## src/rtl/stage_sequencer_if.sv

```systemverilog
// Bundle between the core control path and the stage sequencer.
// The master side drives opcode/mem_ready/resume; the slave side returns stage and strobes.
interface stage_sequencer_if;
   logic [5:0] opcode;
   logic       mem_ready;
   logic       resume;
   logic [2:0] stage;
   logic       pc_write;
   logic       ir_write;
   logic       aux_push_pop;
   logic       stall;
   logic       halted;
   logic       mem_err;

   modport master (
      output opcode, mem_ready, resume,
      input  stage, pc_write, ir_write, aux_push_pop, stall, halted, mem_err
   );

   modport slave (
      input  opcode, mem_ready, resume,
      output stage, pc_write, ir_write, aux_push_pop, stall, halted, mem_err
   );
endinterface

```

## src/rtl/stage_sequencer.sv

```systemverilog
// Five-stage multicycle sequencer with MUL/DIV and LW/SW stretch plus HALT/resume.
// Define MEM_TIMEOUT_EN to bound the memory wait and raise the sticky mem_err flag.
module stage_sequencer #(
   parameter int MUL_LAT     = 4,
   parameter int DIV_LAT     = 8,
   parameter int MEM_TIMEOUT = 16
) (
   input  logic              clk,
   input  logic              reset,
   stage_sequencer_if.slave  bus
);
   typedef enum logic [1:0] {RUN, WAIT_EX, WAIT_MEM, HALTED} state_t;

   localparam logic [2:0] ST_IF  = 3'd0;
   localparam logic [2:0] ST_ID  = 3'd1;
   localparam logic [2:0] ST_EX  = 3'd2;
   localparam logic [2:0] ST_MEM = 3'd3;
   localparam logic [2:0] ST_WB  = 3'd4;

   localparam logic [5:0] OP_MUL  = 6'b011100;
   localparam logic [5:0] OP_DIV  = 6'b000101;
   localparam logic [5:0] OP_LW   = 6'b100011;
   localparam logic [5:0] OP_SW   = 6'b101011;
   localparam logic [5:0] OP_HALT = 6'b111111;

   localparam logic [3:0] MUL_LOAD = 4'(MUL_LAT - 1);
   localparam logic [3:0] DIV_LOAD = 4'(DIV_LAT - 1);

   if (MUL_LAT < 1 || MUL_LAT > 15) begin : g_bad_mul_lat
      $error("stage_sequencer: MUL_LAT must be 1..15");
   end
   if (DIV_LAT < 1 || DIV_LAT > 15) begin : g_bad_div_lat
      $error("stage_sequencer: DIV_LAT must be 1..15");
   end
   if (MEM_TIMEOUT < 1 || MEM_TIMEOUT > 255) begin : g_bad_mem_timeout
      $error("stage_sequencer: MEM_TIMEOUT must be 1..255");
   end

   state_t     state_q, state_d;
   logic [2:0] stage_q, stage_d;
   logic [3:0] cnt_q, cnt_d;
   logic       mem_op_q, mem_op_d;
   logic       pc_write_q, pc_write_d;
   logic       ir_write_q, ir_write_d;
   logic       aux_q, aux_d;
   logic       stall_q, stall_d;
   logic       halted_q, halted_d;
   logic       tmo_hit;

`ifdef MEM_TIMEOUT_EN
   localparam logic [7:0] TMO_LAST = 8'(MEM_TIMEOUT - 1);
   logic [7:0] tmo_q, tmo_d;
   logic       mem_err_q, mem_err_d;

   // tmo_q counts completed wait cycles, so the MEM_TIMEOUT-th wait cycle is the last one.
   assign tmo_hit = (tmo_q == TMO_LAST);

   always_comb begin
      tmo_d     = 8'd0;
      mem_err_d = mem_err_q;
      if (state_q == WAIT_MEM && state_d == WAIT_MEM) begin
         tmo_d = (tmo_q == 8'hFF) ? tmo_q : tmo_q + 8'd1;
      end
      if (state_q == WAIT_MEM && !bus.mem_ready && tmo_hit) begin
         mem_err_d = 1'b1;
      end
   end

   always_ff @(posedge clk or negedge reset) begin
      if (!reset) begin
         tmo_q     <= 8'd0;
         mem_err_q <= 1'b0;
      end else begin
         tmo_q     <= tmo_d;
         mem_err_q <= mem_err_d;
      end
   end

   assign bus.mem_err = mem_err_q;
`else
   assign tmo_hit     = 1'b0;
   assign bus.mem_err = 1'b0;
`endif

   always_comb begin
      state_d    = state_q;
      stage_d    = stage_q;
      cnt_d      = cnt_q;
      mem_op_d   = mem_op_q;
      pc_write_d = 1'b0;
      aux_d      = 1'b0;
      unique case (state_q)
         RUN: begin
            case (stage_q)
               ST_IF: stage_d = ST_ID;
               ST_ID: begin
                  if (bus.opcode == OP_HALT) begin
                     state_d = HALTED;
                  end else begin
                     // Instruction class is captured here; opcode is a don't-care afterwards.
                     stage_d  = ST_EX;
                     aux_d    = 1'b1;
                     mem_op_d = (bus.opcode == OP_LW) || (bus.opcode == OP_SW);
                     cnt_d    = (bus.opcode == OP_MUL) ? MUL_LOAD :
                                (bus.opcode == OP_DIV) ? DIV_LOAD : 4'd0;
                  end
               end
               ST_EX: begin
                  if (cnt_q != 4'd0) begin
                     state_d = WAIT_EX;
                     cnt_d   = cnt_q - 4'd1;
                  end else begin
                     stage_d = ST_MEM;
                  end
               end
               ST_MEM: begin
                  if (mem_op_q && !bus.mem_ready) state_d = WAIT_MEM;
                  else                            stage_d = ST_WB;
               end
               ST_WB: begin
                  stage_d    = ST_IF;
                  pc_write_d = 1'b1;
               end
               default: stage_d = ST_IF;
            endcase
         end
         WAIT_EX: begin
            if (cnt_q == 4'd0) begin
               state_d = RUN;
               stage_d = ST_MEM;
            end else begin
               cnt_d = cnt_q - 4'd1;
            end
         end
         WAIT_MEM: begin
            if (bus.mem_ready || tmo_hit) begin
               state_d = RUN;
               stage_d = ST_WB;
            end
         end
         HALTED: begin
            if (bus.resume) begin
               state_d    = RUN;
               stage_d    = ST_IF;
               pc_write_d = 1'b1;
            end
         end
         default: state_d = RUN;
      endcase
      ir_write_d = (state_d == RUN) && (stage_d == ST_IF);
      stall_d    = (state_d == WAIT_EX) || (state_d == WAIT_MEM);
      halted_d   = (state_d == HALTED);
   end

   always_ff @(posedge clk or negedge reset) begin
      if (!reset) begin
         state_q    <= RUN;
         stage_q    <= ST_IF;
         cnt_q      <= 4'd0;
         mem_op_q   <= 1'b0;
         pc_write_q <= 1'b0;
         ir_write_q <= 1'b0;
         aux_q      <= 1'b0;
         stall_q    <= 1'b0;
         halted_q   <= 1'b0;
      end else begin
         state_q    <= state_d;
         stage_q    <= stage_d;
         cnt_q      <= cnt_d;
         mem_op_q   <= mem_op_d;
         pc_write_q <= pc_write_d;
         ir_write_q <= ir_write_d;
         aux_q      <= aux_d;
         stall_q    <= stall_d;
         halted_q   <= halted_d;
      end
   end

   assign bus.stage        = stage_q;
   assign bus.pc_write     = pc_write_q;
   assign bus.ir_write     = ir_write_q;
   assign bus.aux_push_pop = aux_q;
   assign bus.stall        = stall_q;
   assign bus.halted       = halted_q;
endmodule
```

## src/flat_wrapper.sv

```systemverilog
// flat-port wrapper written by rule: the top's interface ports become plain ports
module stage_sequencer_flat 
#(
   parameter int MUL_LAT     = 4,
   parameter int DIV_LAT     = 8,
   parameter int MEM_TIMEOUT = 16
)
  (clk, reset, bus_opcode, bus_mem_ready, bus_resume, bus_stage, bus_pc_write, bus_ir_write, bus_aux_push_pop, bus_stall, bus_halted, bus_mem_err);
  stage_sequencer_if bus_i ();
  input  logic clk;
  input  logic reset;
  input wire logic [$bits(bus_i.opcode)-1:0] bus_opcode;
  input wire logic [$bits(bus_i.mem_ready)-1:0] bus_mem_ready;
  input wire logic [$bits(bus_i.resume)-1:0] bus_resume;
  output wire logic [$bits(bus_i.stage)-1:0] bus_stage;
  output wire logic [$bits(bus_i.pc_write)-1:0] bus_pc_write;
  output wire logic [$bits(bus_i.ir_write)-1:0] bus_ir_write;
  output wire logic [$bits(bus_i.aux_push_pop)-1:0] bus_aux_push_pop;
  output wire logic [$bits(bus_i.stall)-1:0] bus_stall;
  output wire logic [$bits(bus_i.halted)-1:0] bus_halted;
  output wire logic [$bits(bus_i.mem_err)-1:0] bus_mem_err;
  assign bus_i.opcode = bus_opcode;
  assign bus_i.mem_ready = bus_mem_ready;
  assign bus_i.resume = bus_resume;
  assign bus_stage = bus_i.stage;
  assign bus_pc_write = bus_i.pc_write;
  assign bus_ir_write = bus_i.ir_write;
  assign bus_aux_push_pop = bus_i.aux_push_pop;
  assign bus_stall = bus_i.stall;
  assign bus_halted = bus_i.halted;
  assign bus_mem_err = bus_i.mem_err;
  stage_sequencer #(.MUL_LAT(MUL_LAT), .DIV_LAT(DIV_LAT), .MEM_TIMEOUT(MEM_TIMEOUT)) u_core (.clk(clk), .reset(reset), .bus(bus_i));
endmodule
```

## config.mk

```make
export PLATFORM = asap7
export DESIGN_NAME = stage_sequencer_flat
export DESIGN_NICKNAME = d
export VERILOG_FILES = /design/src/rtl/stage_sequencer_if.sv /design/src/rtl/stage_sequencer.sv /design/src/flat_wrapper.sv
export SDC_FILE = /design/constraint.sdc
export NUM_CORES = 1
export LEC_CHECK = 0
export BUFFER_PORTS_ARGS = -buffer_cell BUFx2_ASAP7_75t_R
export CAP_MARGIN = 20
export CORE_MARGIN = 1.5
export CORE_UTILIZATION = 50
export CORNER = BC
export CTS_CLUSTER_DIAMETER = 30
export DETAILED_ROUTE_END_ITERATION = 8
export PLACE_DENSITY = 0.73
export SYNTH_ARGS = -nofsm -noshare
export SYNTH_HDL_FRONTEND = slang
export SYNTH_SLANG_ARGS = --single-unit
```

## constraint.sdc

```tcl
# times in ps, capacitances in fF
create_clock -name clk -period 370 [get_ports clk]
set_input_delay 92.5 -clock clk [delete_from_list [all_inputs] [get_ports clk]]
set_output_delay 92.5 -clock clk [all_outputs]
set_load 1 [all_outputs]
```

### After elaboration in Yosys (flattened, before gate mapping)

Index checks and enable logic that the tools add are counted.

* bits in registers: 15
* logic and storage cells: 73

* add/sub/neg operators: 1
* equality and inequality tests: 19
* multiplexer cells: 29
* bitwise logic cells: 1
* reduce and logical (&&, ||, !) cells: 14

Operators with widths (number)
* 3-bit case mux with 4 select lines: 2
* 3-bit 2-to-1 mux: 7
* 6-bit == test (second input constant): 3
* 4-bit 2-to-1 mux: 4
* 4-bit case mux with 2 select lines: 2
* 2-bit 2-to-1 mux: 6
* 2-bit == test (second input constant): 4
* 2-bit case mux with 4 select lines: 1
* 3-bit by 2-bit == test with 1-bit output (second input constant): 2
* 6-bit by 3-bit == test with 1-bit output (second input constant): 1
* 6-bit by 5-bit == test with 1-bit output (second input constant): 1
* 3-bit logical NOT: 2
* 3-bit inequality test (second input constant): 2
* 2-bit case mux with 3 select lines: 1
* 1-bit 2-to-1 mux: 5
* 5-bit AND reduction: 1
* 2-bit by 1-bit == test with 1-bit output (second input constant): 2
* 2-bit logical NOT: 2
* 4-bit logical NOT: 1
* 4-bit nonzero test: 1
* 4-bit by 1-bit subtractor with 4-bit output (second input constant): 1
* 3-bit by 1-bit == test with 1-bit output (second input constant): 1
* 3-bit == test (second input constant): 1
* 3-bit by 2-bit inequality test with 1-bit output (second input constant): 1
* 8 further kinds: 10

### Logic depth before layout (Yosys ltp)

Gate-level depths: netlist of the first run.

* depth in word-level cells: 7
* mapped depth: 7
* mapped depth without buffers: 6

### Worst setup path before layout of the first run

Ideal clock, no wire load.

* path type: input to register
* start point: input bus_opcode[0]
* end point: register u_core.stall_q (netlist: u_core.bus.stall)
* setup time: 14.7 ps
* data arrival time: 203.9 ps
* slack: 151.4 ps
* stages on the path: 6
* buffers on the path: 0
* cells stage by stage: AND4x1 > AND4x1 > AO32x1 > AOI21x1 > INVx2 > XNOR2x2

* word-level cells in the longest chain between the ends: 6
* elaborated cells on any way between the ends: 7

RTL lines
* from (decl): line flat_wrapper.sv:12 `input wire logic [$bits(bus_i.opcode)-1:0] bus_opcode;`
* 6-bit == test *: line stage_sequencer.sv:97 `if (bus.opcode == OP_HALT) begin`
* 2-bit 2-to-1 mux *: line stage_sequencer.sv:97
* 2-bit case mux with 3 select lines *: line stage_sequencer.sv:94 `case (stage_q)`
* 2-bit case mux with 4 select lines *: line stage_sequencer.sv:92 `unique case (state_q)`
* named net u_core.state_d[1]: line stage_sequencer.sv:39 `state_t state_q, state_d;`
* 2-bit by 1-bit == test with 1-bit output or 2-bit == test (tied branches): line stage_sequencer.sv:151 `stall_d = (state_d == WAIT_EX) || (state_d == WAIT_MEM);`
* 1-bit logical OR *: line stage_sequencer.sv:151
* named net u_core.stall_d: line stage_sequencer.sv:46 `logic stall_q, stall_d;`
* to (signal assigned): line stage_sequencer.sv:174 `stall_q <= stall_d;`
* to (decl): line stage_sequencer.sv:46

Mark *: on every way through the listed nets, which the timed path passes. The rest lies on a longest branch.
A chain may end at the register's enable or synchronous reset.

### Worst setup path in the final report of the first run

* start point: register u_core.stage_q[0] (netlist: u_core.bus.stage[0])
* end point: output bus_stage[0]

RTL lines
* from (decl): line stage_sequencer.sv:40 `logic [2:0] stage_q, stage_d;`
* from (signal assigned): line stage_sequencer.sv:168 `stage_q <= stage_d;`
* to (decl): line flat_wrapper.sv:15 `output wire logic [$bits(bus_i.stage)-1:0] bus_stage;`

No word-level cell between the ends.

==> results of run 1 <==
## per-layer routing
| metal | vias to the layer above | part of all wire, % | track usage (%) |
|---|---|---|---|
| M6 | 0 | 0 | 0 |
| M5 | 0 | 2.6 | 1.73 |
| M7 | - | 0 | 0 |
| M2 | 608 | 40 | 11.2 |
| M3 | 69 | 46 | 9.29 |
| M1 | 444 | - | - |
| M4 | 5 | 11 | 1.70 |
## final timing paths
path	end
min in group asynchronous	u_core.cnt_q[0]
max in group asynchronous	u_core.bus.stage[0]
hold / removal	u_core.cnt_q[2]
setup reg to reg	u_core.cnt_q[1]
hold reg to reg	u_core.cnt_q[2]
setup / recovery	bus_stage[0]
## state kept, by name (all words and copies together), names as in the netlist
name,count
u_core.bus.aux_push_pop,1
u_core.bus.halted,1
u_core.state_q,2
u_core.bus.ir_write,1
u_core.bus.stall,1
u_core.bus.pc_write,1
u_core.cnt_q,4
u_core.bus.stage,3
u_core.mem_op_q,1
## stage by stage
stage                     cells  util (%)
after global routing        184      63.6
after detailed placement    180      62.6
final                       184      63.6
after floorplan             131         -
after CTS                   184      63.6
after global placement      180      62.6
## worst reg2reg max path: stages, from the launching register on
cell and delay, ps:
DFFASRHQNx1 73, AND3x1 42, AND4x1 48, NOR2x2 23
OAI22x1 16
## power by group
group	total [mW]	leakage, nW	internal, mW	switching, mW
Combinational	0.219	6.84	0.101	0.118
Clock	0.0328	0.174	0.0144	0.0184
Sequential	0.106	1.60	0.0764	0.0296
## cell type report
type | instances | area (um^2)
Multi-Input combinational cell | 73 | 7.80
Timing Repair Buffer | 17 | 1.24
Inverter | 21 | 0.977
Tie cell | 16 | 0.700
Tap cell | 38 | 1.11
Sequential cell | 15 | 5.69
Clock buffer | 4 | 0.292
Fill cell | 150 | 10.2
## kinds of logic (layout without fill, tap and decap cells)
| logic type | Yosys count | after routing | synth area share [%] |
|---|---|---|---|
| DFF | 15 | 15 | 37.5 |
| and+or+nand+nor | 42 | 42 | 26.2 |
| other | 2 | 16 | 0.576 |
| xor gates and xnor gates | 1 | 1 | 1.06 |
| AOI/OAI and AO/OA | 30 | 30 | 24.1 |
| buffers and inverters | 27 | 42 | 10.6 |
## layout by cell type (no fill, tap or decap), types with 4 or more instances in the layout
master        n
NAND2x1      13
AOI21x1       5
AND3x1        4
TIEHIx1      15
AND4x1        6
DFFASRHQNx1  15
INVx2         4
OA21x2        4
OA211x2       4
AO21x1        4
BUFx2        21
OR3x1         5
INVx1        17
AND2x2        5
==> metrics.txt, run 1 <==
Inserted Diodes 0; cell family with the largest share of critical-path delay flip-flops; final hold vios 0; pwr/cell area 20100 nW/um^2; Hold Path Origin u_core.cnt_q[2]; area grow syn2layout 17.3%; clock sinks 15; crit-path max cell delay 68 ps; biggest area consumer among synthesized cells DFFASRHQNx1; layout cell share with drive strength beyond 1 31.5%; skew final 2.65 ps; largest net degree at the start of global routing 16; DIE HEIGHT 8.51 um; Synth Instances 117; leakage dissipation 8.61 nW; DR WL M4 30 um; final WL 273 um; maximum VDD drop 9.15 mV; WP buf/inv 2; commonest cells in the netlist INVx1 (17), DFFASRHQNx1 (15), NAND2x1 (13), AND4x1 (6); maxcap violations 0; WHS 41.6 ps; DRC 0; Buffers on Ports 17; Core Region 28.0 um^2; Initial DRC Count 31; vias in the first global route 1057; Die X 8.51 um; row cnt 19; Routed Antenna Nets 0; Routability Congestion 0.524; CTS tree built; Reg2Reg Depth 4; gr ovfl total 0; Crit. End Element output pin; Final setup viols 0; Setup TNS Final 0 ps; DP Worst Slack 127 ps; DR vias/cell 6.12; Synth Flop Type DFFASRHQNx1; Clock Path Buffers 2; syn avg cell area 0.130 um^2; First-pass DRT Iterations 2; min-delay worst type flip-flop to flip-flop; CTS Hold Bufs 0; area post-placement 17.5 um^2; drt wl/cell 1.48 um; Area contributors post-synth DFFASRHQNx1 (37%), NAND2x1 (7.5%), INVx1 (4.9%); slowest stage cell, crit path DFFASRHQNx1; RSZ-0062 raised after global routing no; DR vias 1126; share of the synthesized area in the top cell type 37.5%; Synth Register Bits 15; CTS root buffer BUFx2; Final Cycle Share 62.3%; first-pass GRT wire length 457 um; post-synthesis cell type count 34; Required @ worst endpoint 278 ps; Num CTS Buffers 3; ys async rst share 100%; final worst slack 140 ps; Clock Latency Late Sink 31 ps; R2R Setup Slk 155 ps; sequential cell area fraction in the yosys report 37.5%; Fmax 4340 MHz; post_cts resized 0; Setup crit start u_core.bus.stage[0]; CP Cell Sequence INVx2 -> BUFx2; Post-DP HPWL 225 um; Post-CTS Setup Bufs 0; CP Launch Type flip-flop; Ys Warns 1; IO Count 19; CP Depth 2; H-tree Lvls 1; cell area after synthesis 15.2 um^2; DR WL M3 125 um; Total Routing Usage GR 4.88%; design area 17.8 um^2; WP data arrival 138 ps; transition time of the tightest slew-check pin 77.8 ps; Layout Nets 157; die area 72.4 um^2; Max FO, Critical Path 10; initial core utilization 54.2%; Slew HR 75.7%; WS Path Type flip-flop to output pin; run status complete, no violations; dominant cell by count in the synthesized netlist INVx1; M2 WL 109 um; Clock Pin Slew Worst Setup and Hold Paths 19 ps; RR Startpoint u_core.state_q[1]; Overall Power 358 uW; Max Transition Viols Final 0; hold path cells 1; Tmin final 230 ps
Note: power is estimated with default switching activity, not from simulation.
==> run 2: changes to the inputs <==
- ABC_AREA: default -> 1
- PLACE_DENSITY: 0.73 -> 0.72
- clock period: 370 -> 230 ps (I/O delays scaled with it)
==> run 2 against run 1 <==
Effect of this change: core utilization is 3.4 points lower; non-clock buffer count increased by 1; cell area up 23%; routed wire length grew 15%; sequential power grew 87%; worst setup slack got worse by 110 ps; critical endpoint is now u_core.cnt_q[2]; largest power group unchanged.
==> metrics.txt, run 2 <==
initial core utilization 52.1% (was 54.2%); run status complete, no violations (unchanged); die area 83.6 um^2 (was 72.4 um^2); Clock Pin Slew Worst Setup and Hold Paths 22 ps (was 19 ps); Largest register FFs 4 (unchanged); WHS 25.6 ps (was 41.6 ps); DR vias 1264 (was 1126); first-pass GRT wire length 519 um (was 457 um); Routability Congestion 0.494 (was 0.524); Crit. End Element flip-flop (was output pin); most flop-heavy register u_core.cnt_q (unchanged); maximum VDD drop 9.07 mV (was 9.15 mV); cell family with the largest share of critical-path delay simple AND/OR/NAND/NOR gates (was flip-flops); Ys Warns 1 (unchanged); most frequent cells in the layout NAND2x1 (27), INVx1 (20), BUFx2 (20) (was BUFx2 (21), INVx1 (17), DFFASRHQNx1 (15), TIEHIx1 (15), NAND2x1 (13)); Max Transition Viols Final 0 (unchanged); cell area after synthesis 18.9 um^2 (was 15.2 um^2); area post-placement 21.4 um^2 (was 17.5 um^2); leakage dissipation 11.4 nW (was 8.61 nW); CTS tree built (unchanged); M2 WL 121 um (was 109 um); CP Launch Type flip-flop (unchanged); commonest cells in the netlist NAND2x1 (27), INVx1 (20), NOR2x1 (16), DFFASRHQNx1 (15), OAI21x1 (12) (was INVx1 (17), DFFASRHQNx1 (15), NAND2x1 (13), AND4x1 (6)); WP data arrival 233 ps (was 138 ps); Initial DRC Count 33 (was 31); clock sinks 15 (unchanged); Synth Flop Type DFFASRHQNx1 (unchanged); final worst slack 26.7 ps (was 140 ps); RSZ-0062 raised after global routing no (unchanged); Layout Nets 194 (was 157); Overall Power 855 uW (was 358 uW); Final Cycle Share 88.4%; min-delay worst type input pin to asynchronous set/reset pin (was flip-flop to flip-flop); layout cell share with drive strength beyond 1 27.9% (was 31.5%); Num CTS Buffers 3 (unchanged); commonest non-fill, non-tap cell in the layout NAND2x1 (was BUFx2); design area 21.8 um^2 (was 17.8 um^2); final hold vios 0 (unchanged); share of the synthesized area in the top cell type 30.1% (was 37.5%); biggest area consumer among synthesized cells DFFASRHQNx1 (unchanged); DRC 0 (unchanged); WP buf/inv 1 (was 2); syn avg cell area 0.124 um^2 (was 0.130 um^2); Routed Antenna Nets 0 (unchanged); vias in the first global route 1182 (was 1057); post_cts resized 0 (unchanged); Die X 9.15 um (was 8.51 um); Post-DP HPWL 269 um (was 225 um); Area contributors post-synth DFFASRHQNx1 (30%), NAND2x1 (13%), NOR2x1 (7.4%) (was DFFASRHQNx1 (37%), NAND2x1 (7.5%), INVx1 (4.9%)); Core Region 36.2 um^2 (was 28.0 um^2); area grow syn2layout 15.7% (was 17.3%); CP Cell Sequence NAND2x2 -> NOR2x2 -> INVx1 -> NOR2x1 -> OAI21x1 -> NAND2x2 -> NAND2x1 -> OAI21x1 (was INVx2 -> BUFx2); Sequential Area 5.69 um^2 (unchanged); ys async rst share 100% (unchanged); sequential cell area fraction in the yosys report 30.1% (was 37.5%); First-pass DRT Iterations 2 (unchanged); drt wl/cell 1.38 um (was 1.48 um); DP Worst Slack 29.6 ps (was 127 ps); DR WL M3 155 um (was 125 um); Post-CTS Setup Bufs 0 (unchanged); Tmin final 203 ps; placed instance count 223 (was 180); # fillers 194 (was 150); Clock Path Buffers 2 (unchanged); CTS Hold Bufs 0 (unchanged); Setup TNS Final 0 ps (unchanged); slowest stage cell, crit path DFFASRHQNx1 (unchanged); Max FO, Critical Path 8 (was 10); dominant cell by count in the synthesized netlist NAND2x1 (was INVx1); H-tree Lvls 1 (unchanged); WS Path Type flip-flop to flip-flop (was flip-flop to output pin); Total Routing Usage GR 4.71% (was 4.88%); largest net degree at the start of global routing 16 (unchanged); Clock Latency Late Sink 33 ps (was 31 ps); Slew HR 77.3% (was 75.7%); Required @ worst endpoint 260 ps (was 278 ps); Finished Layout Cells 227 (was 184); gr ovfl total 0 (unchanged); DR vias/cell 5.57 (was 6.12); Inserted Diodes 0 (unchanged); transition time of the tightest slew-check pin 72.7 ps (was 77.8 ps); crit-path max cell delay 73 ps (was 68 ps); post-synthesis cell type count 29 (was 34); Final Core Density 60.3% (was 63.6%); CTS root buffer BUFx2 (unchanged); DR WL M4 26 um (was 30 um); DIE HEIGHT 9.15 um (was 8.51 um); Synth Instances 152 (was 117); pwr/cell area 39200 nW/um^2 (was 20100 nW/um^2); row cnt 22 (was 19); Synth Register Bits 15 (unchanged); skew final 2.90 ps (was 2.65 ps); maxcap violations 0 (unchanged); Fmax 4920 MHz; Final setup viols 0 (unchanged); final WL 313 um (was 273 um); Buffers on Ports 17 (unchanged); area of the multi-input gates 10.9 um^2 (was 7.80 um^2); IO Count 19 (unchanged)
==> run 2: cell count changes after synthesis, sizes merged, moves of 6 or more <==
cell,change
AND4,-6
OAI21,+9
INV,+7
NAND2,+21
NOR2,+18
==> run 2: layout make-up <==
| type | instances | share of cell area (%) |
|---|---|---|
| multi-input combinational | 102 | 50.0 |
| inverter | 28 | 6.74 |
| timing repair buffer | 18 | 6.07 |
| tap | 44 | 5.87 |
| tie | 16 | 3.20 |
| sequential | 15 | 26.0 |
| clock buffer | 4 | 2.07 |
==> run 2: where the power goes <==
group	internal [mW]	switching (mW)	leakage [nW]	total (mW)
combinational	0.217	0.359	9.39	0.576
clock	0.0468	0.0338	0.359	0.0807
sequential	0.135	0.0639	1.61	0.198
total	0.399	0.457	11.4	0.855
==> run 2: final timing paths <==
| kind | startpoint | end | slack, ps | depth (start not counted) |
|---|---|---|---|---|
| worst min-delay path | reset | u_core.bus.ir_write | 26 | 1 |
| worst min register to register | u_core.cnt_q[3] | u_core.cnt_q[3] | 56 | 3 |
| worst max register to register | u_core.bus.stage[1] | u_core.cnt_q[2] | 27 | 8 |
| max in group asynchronous | reset | u_core.state_q[0] | 191 | 1 |
| worst max-delay path | u_core.bus.stage[1] | u_core.cnt_q[2] | 27 | 8 |
| min in group clk | bus_resume | u_core.bus.pc_write | 41 | 2 |
==> run 2: per-layer routing <==
layer | track usage [%] | up-vias | share of wire [%]
M4 | 2.00 | 13 | 8.3
M2 | 9.92 | 685 | 39
M6 | 0 | 0 | 0
M1 | - | 510 | -
M5 | 1.68 | 0 | 3.2
M7 | 0 | - | 0
M3 | 9.32 | 56 | 50
==> run 2: logic make-up (layout without fill, tap and decap cells) <==
group | Yosys count | after routing | share of synthesized area [%]
AO/OA/AOI/OAI | 30 | 30 | 17.7
XOR/XNOR | 2 | 2 | 1.78
buffers and inverters | 33 | 50 | 11.6
flip-flops | 15 | 15 | 30.1
other | 2 | 16 | 0.463
AND/OR/NAND/NOR | 70 | 70 | 38.4
==> run 2: worst reg2reg max path: stages (launching register included) <==
cell	delay, ps
DFFASRHQNx1	73
NAND2x2	23
NOR2x2	15
INVx1	18
NOR2x1	14
OAI21x1	15
NAND2x2	18
NAND2x1	16
OAI21x1	9
==> run 3: changes to the inputs <==
- BUFFER_PORTS_ARGS: -buffer_cell BUFx2_ASAP7_75t_R -> default
- DONT_BUFFER_PORTS: default -> 1
- PLACE_DENSITY: 0.72 -> 0.68
- REMOVE_ABC_BUFFERS: default -> 1
==> run 3 against run 2 <==
Effect of this change: clock-buffer cell count unchanged; first-iteration DRC count decreased by 58%; core utilization down 3.4 points; critical path type unchanged; clock power is 1% higher; total power fell by 3.3%; cell area down 5.7%; global-route usage decreased by 0.33 points; clock skew rose by 0.088 ps; critical path depth unchanged; highest routed layer unchanged; sequential cell count unchanged.
==> metrics.txt, run 3 (synthesized netlist as in run 2, its figures left out) <==
run status complete, no violations (unchanged); layout cell share with drive strength beyond 1 20.5% (was 27.9%); R2R Path End u_core.cnt_q[1] (was u_core.cnt_q[2]); CTS root buffer BUFx2 (unchanged); CTS Hold Bufs 0 (unchanged); R2R Setup Slk 29 ps (was 27 ps); Max FO, Critical Path 8 (unchanged); CP Cell Sequence NAND2x2 -> NOR2x2 -> INVx1 -> NOR2x1 -> OAI21x1 -> NAND2x2 -> NAND2x1 -> OAI21x1 (unchanged); area post-placement 20.1 um^2 (was 21.4 um^2); Final Cycle Share 87.2% (was 88.4%); Clock Pin Slew Worst Setup and Hold Paths 23 ps (was 22 ps); design area 20.6 um^2 (was 21.8 um^2); Largest register FFs 4 (unchanged); maxcap violations 0 (unchanged); WS Path Type flip-flop to flip-flop (unchanged); Routed Antenna Nets 0 (unchanged); Initial DRC Count 14 (was 33); Buffers on Ports 0 (was 17); post_cts resized 0 (unchanged); min-delay worst type input pin to asynchronous set/reset pin (unchanged); area grow syn2layout 9.11% (was 15.7%); largest net degree at the start of global routing 16 (unchanged); Crit. End Element flip-flop (unchanged); row cnt 22 (unchanged); IO Count 19 (unchanged); Layout Nets 177 (was 194); Post-DP HPWL 256 um (was 269 um); DR vias 1159 (was 1264); Max Transition Viols Final 0 (unchanged); vias in the first global route 1112 (was 1182); most flop-heavy register u_core.cnt_q (unchanged); Slew HR 77.5% (was 77.3%); Clock Latency Late Sink 33 ps (about the same); leakage dissipation 10.6 nW (was 11.4 nW); final hold vios 0 (unchanged); Clock Path Buffers 2 (unchanged); Tmin final 201 ps (was 203 ps); Die X 9.15 um (unchanged); first-pass GRT wire length 485 um (was 519 um); commonest non-fill, non-tap cell in the layout NAND2x1 (unchanged); Setup TNS Final 0 ps (unchanged); Core Region 36.2 um^2 (unchanged); gr ovfl total 0 (unchanged); pwr/cell area 40200 nW/um^2 (was 39200 nW/um^2); Post-CTS Setup Bufs 0 (unchanged); skew final 2.99 ps (was 2.90 ps); die area 83.6 um^2 (unchanged); final WL 297 um (was 313 um); DR vias/cell 5.52 (was 5.57); drt wl/cell 1.41 um (was 1.38 um); DRC 0 (unchanged); Final setup viols 0 (unchanged); RR Startpoint u_core.bus.stage[1] (unchanged); Fmax 4990 MHz (was 4920 MHz); CP Launch Type flip-flop (unchanged); # fillers 189 (was 194); clock sinks 15 (unchanged); DIE HEIGHT 9.15 um (unchanged); Routability Congestion 0.504 (was 0.494); CTS tree built (unchanged); WP data arrival 231 ps (was 233 ps); H-tree Lvls 1 (unchanged); Reg2Reg Depth 8 (unchanged); most frequent cells in the layout NAND2x1 (27), INVx1 (20), NOR2x1 (16) (was NAND2x1 (27), INVx1 (20), BUFx2 (20)); RSZ-0062 raised after global routing no (unchanged); initial core utilization 52.1% (unchanged); crit-path max cell delay 73 ps (about the same); maximum VDD drop 9.20 mV (was 9.07 mV); Final Core Density 56.8% (was 60.3%); First-pass DRT Iterations 2 (unchanged); transition time of the tightest slew-check pin 72.0 ps (was 72.7 ps); Inserted Diodes 0 (unchanged); Required @ worst endpoint 261 ps (was 260 ps); slowest stage cell, crit path DFFASRHQNx1 (unchanged); Num CTS Buffers 3 (unchanged); Total Routing Usage GR 4.38% (was 4.71%)
==> run 3: how the worst max path moves through the flow <==
stage / start / end / slack (ps) / cells after the start
after floorplan: u_core.bus.stage[1] / u_core.cnt_q[0] / 34 / 8
after global placement: u_core.state_q[1] / u_core.cnt_q[1] / 35 / 7
after detailed placement: u_core.bus.stage[1] / u_core.cnt_q[0] / 31 / 8
after CTS: u_core.bus.stage[1] / u_core.cnt_q[0] / 30 / 8
after global routing: u_core.bus.stage[1] / u_core.cnt_q[1] / 23 / 8
final: u_core.bus.stage[1] / u_core.cnt_q[1] / 29 / 8
==> run 3: area by class of cell <==
cell class                      instances  area, um^2  area share [%]
Clock buffer                            4       0.452            2.19
Inverter                               28        1.47            7.15
Multi-Input combinational cell        102        10.9            53.0
Sequential cell                        15        5.69            27.6
Tap cell                               44        1.28            6.23
Tie cell                               16       0.700            3.40
Timing Repair Buffer                    1      0.0875           0.425
==> run 3: per-layer routing <==
| metal | vias up | global-route usage [%] | part of all wire (%) | wire length (um) |
|---|---|---|---|---|
| M4 | 12 | 2.09 | 11 | 33 |
| M6 | 0 | 0 | 0 | 0 |
| M2 | 620 | 9.42 | 38 | 114 |
| M3 | 52 | 8.48 | 46 | 138 |
| M5 | 0 | 1.33 | 3.4 | 10 |
| M7 | - | 0 | 0 | 0 |
| M1 | 475 | - | - | - |
==> run 3: per-stage QoR <==
stage / cells / worst slack, ps / power (mW) / hold WS (ps)
floorplan: 161 / 34.4 / 0.702 / 40.6
global placement: 206 / 34.5 / 0.746 / 41.0
detailed placement: 206 / 31.2 / 0.750 / 40.9
CTS: 210 / 30.0 / 0.832 / 3.09
global route: 210 / 22.8 / 0.860 / 1.17
finish: 210 / 29.4 / 0.827 / 2.73
==> run 3: report_power, final <==
part	internal (mW)	leakage, nW	switching [mW]	total [mW]
registers	0.135	1.61	0.0631	0.198
clock network	0.0469	0.359	0.0349	0.0818
logic	0.201	8.58	0.347	0.548
total	0.383	10.6	0.445	0.827
==> run 3: worst max-delay path: cells and delay by family, from the launching register on <==
family                 cells  cell delay, ps
AOI/OAI and AO/OA          2              23
and+or+nand+nor            5              83
DFF                        1              73
buffers and inverters      1              17
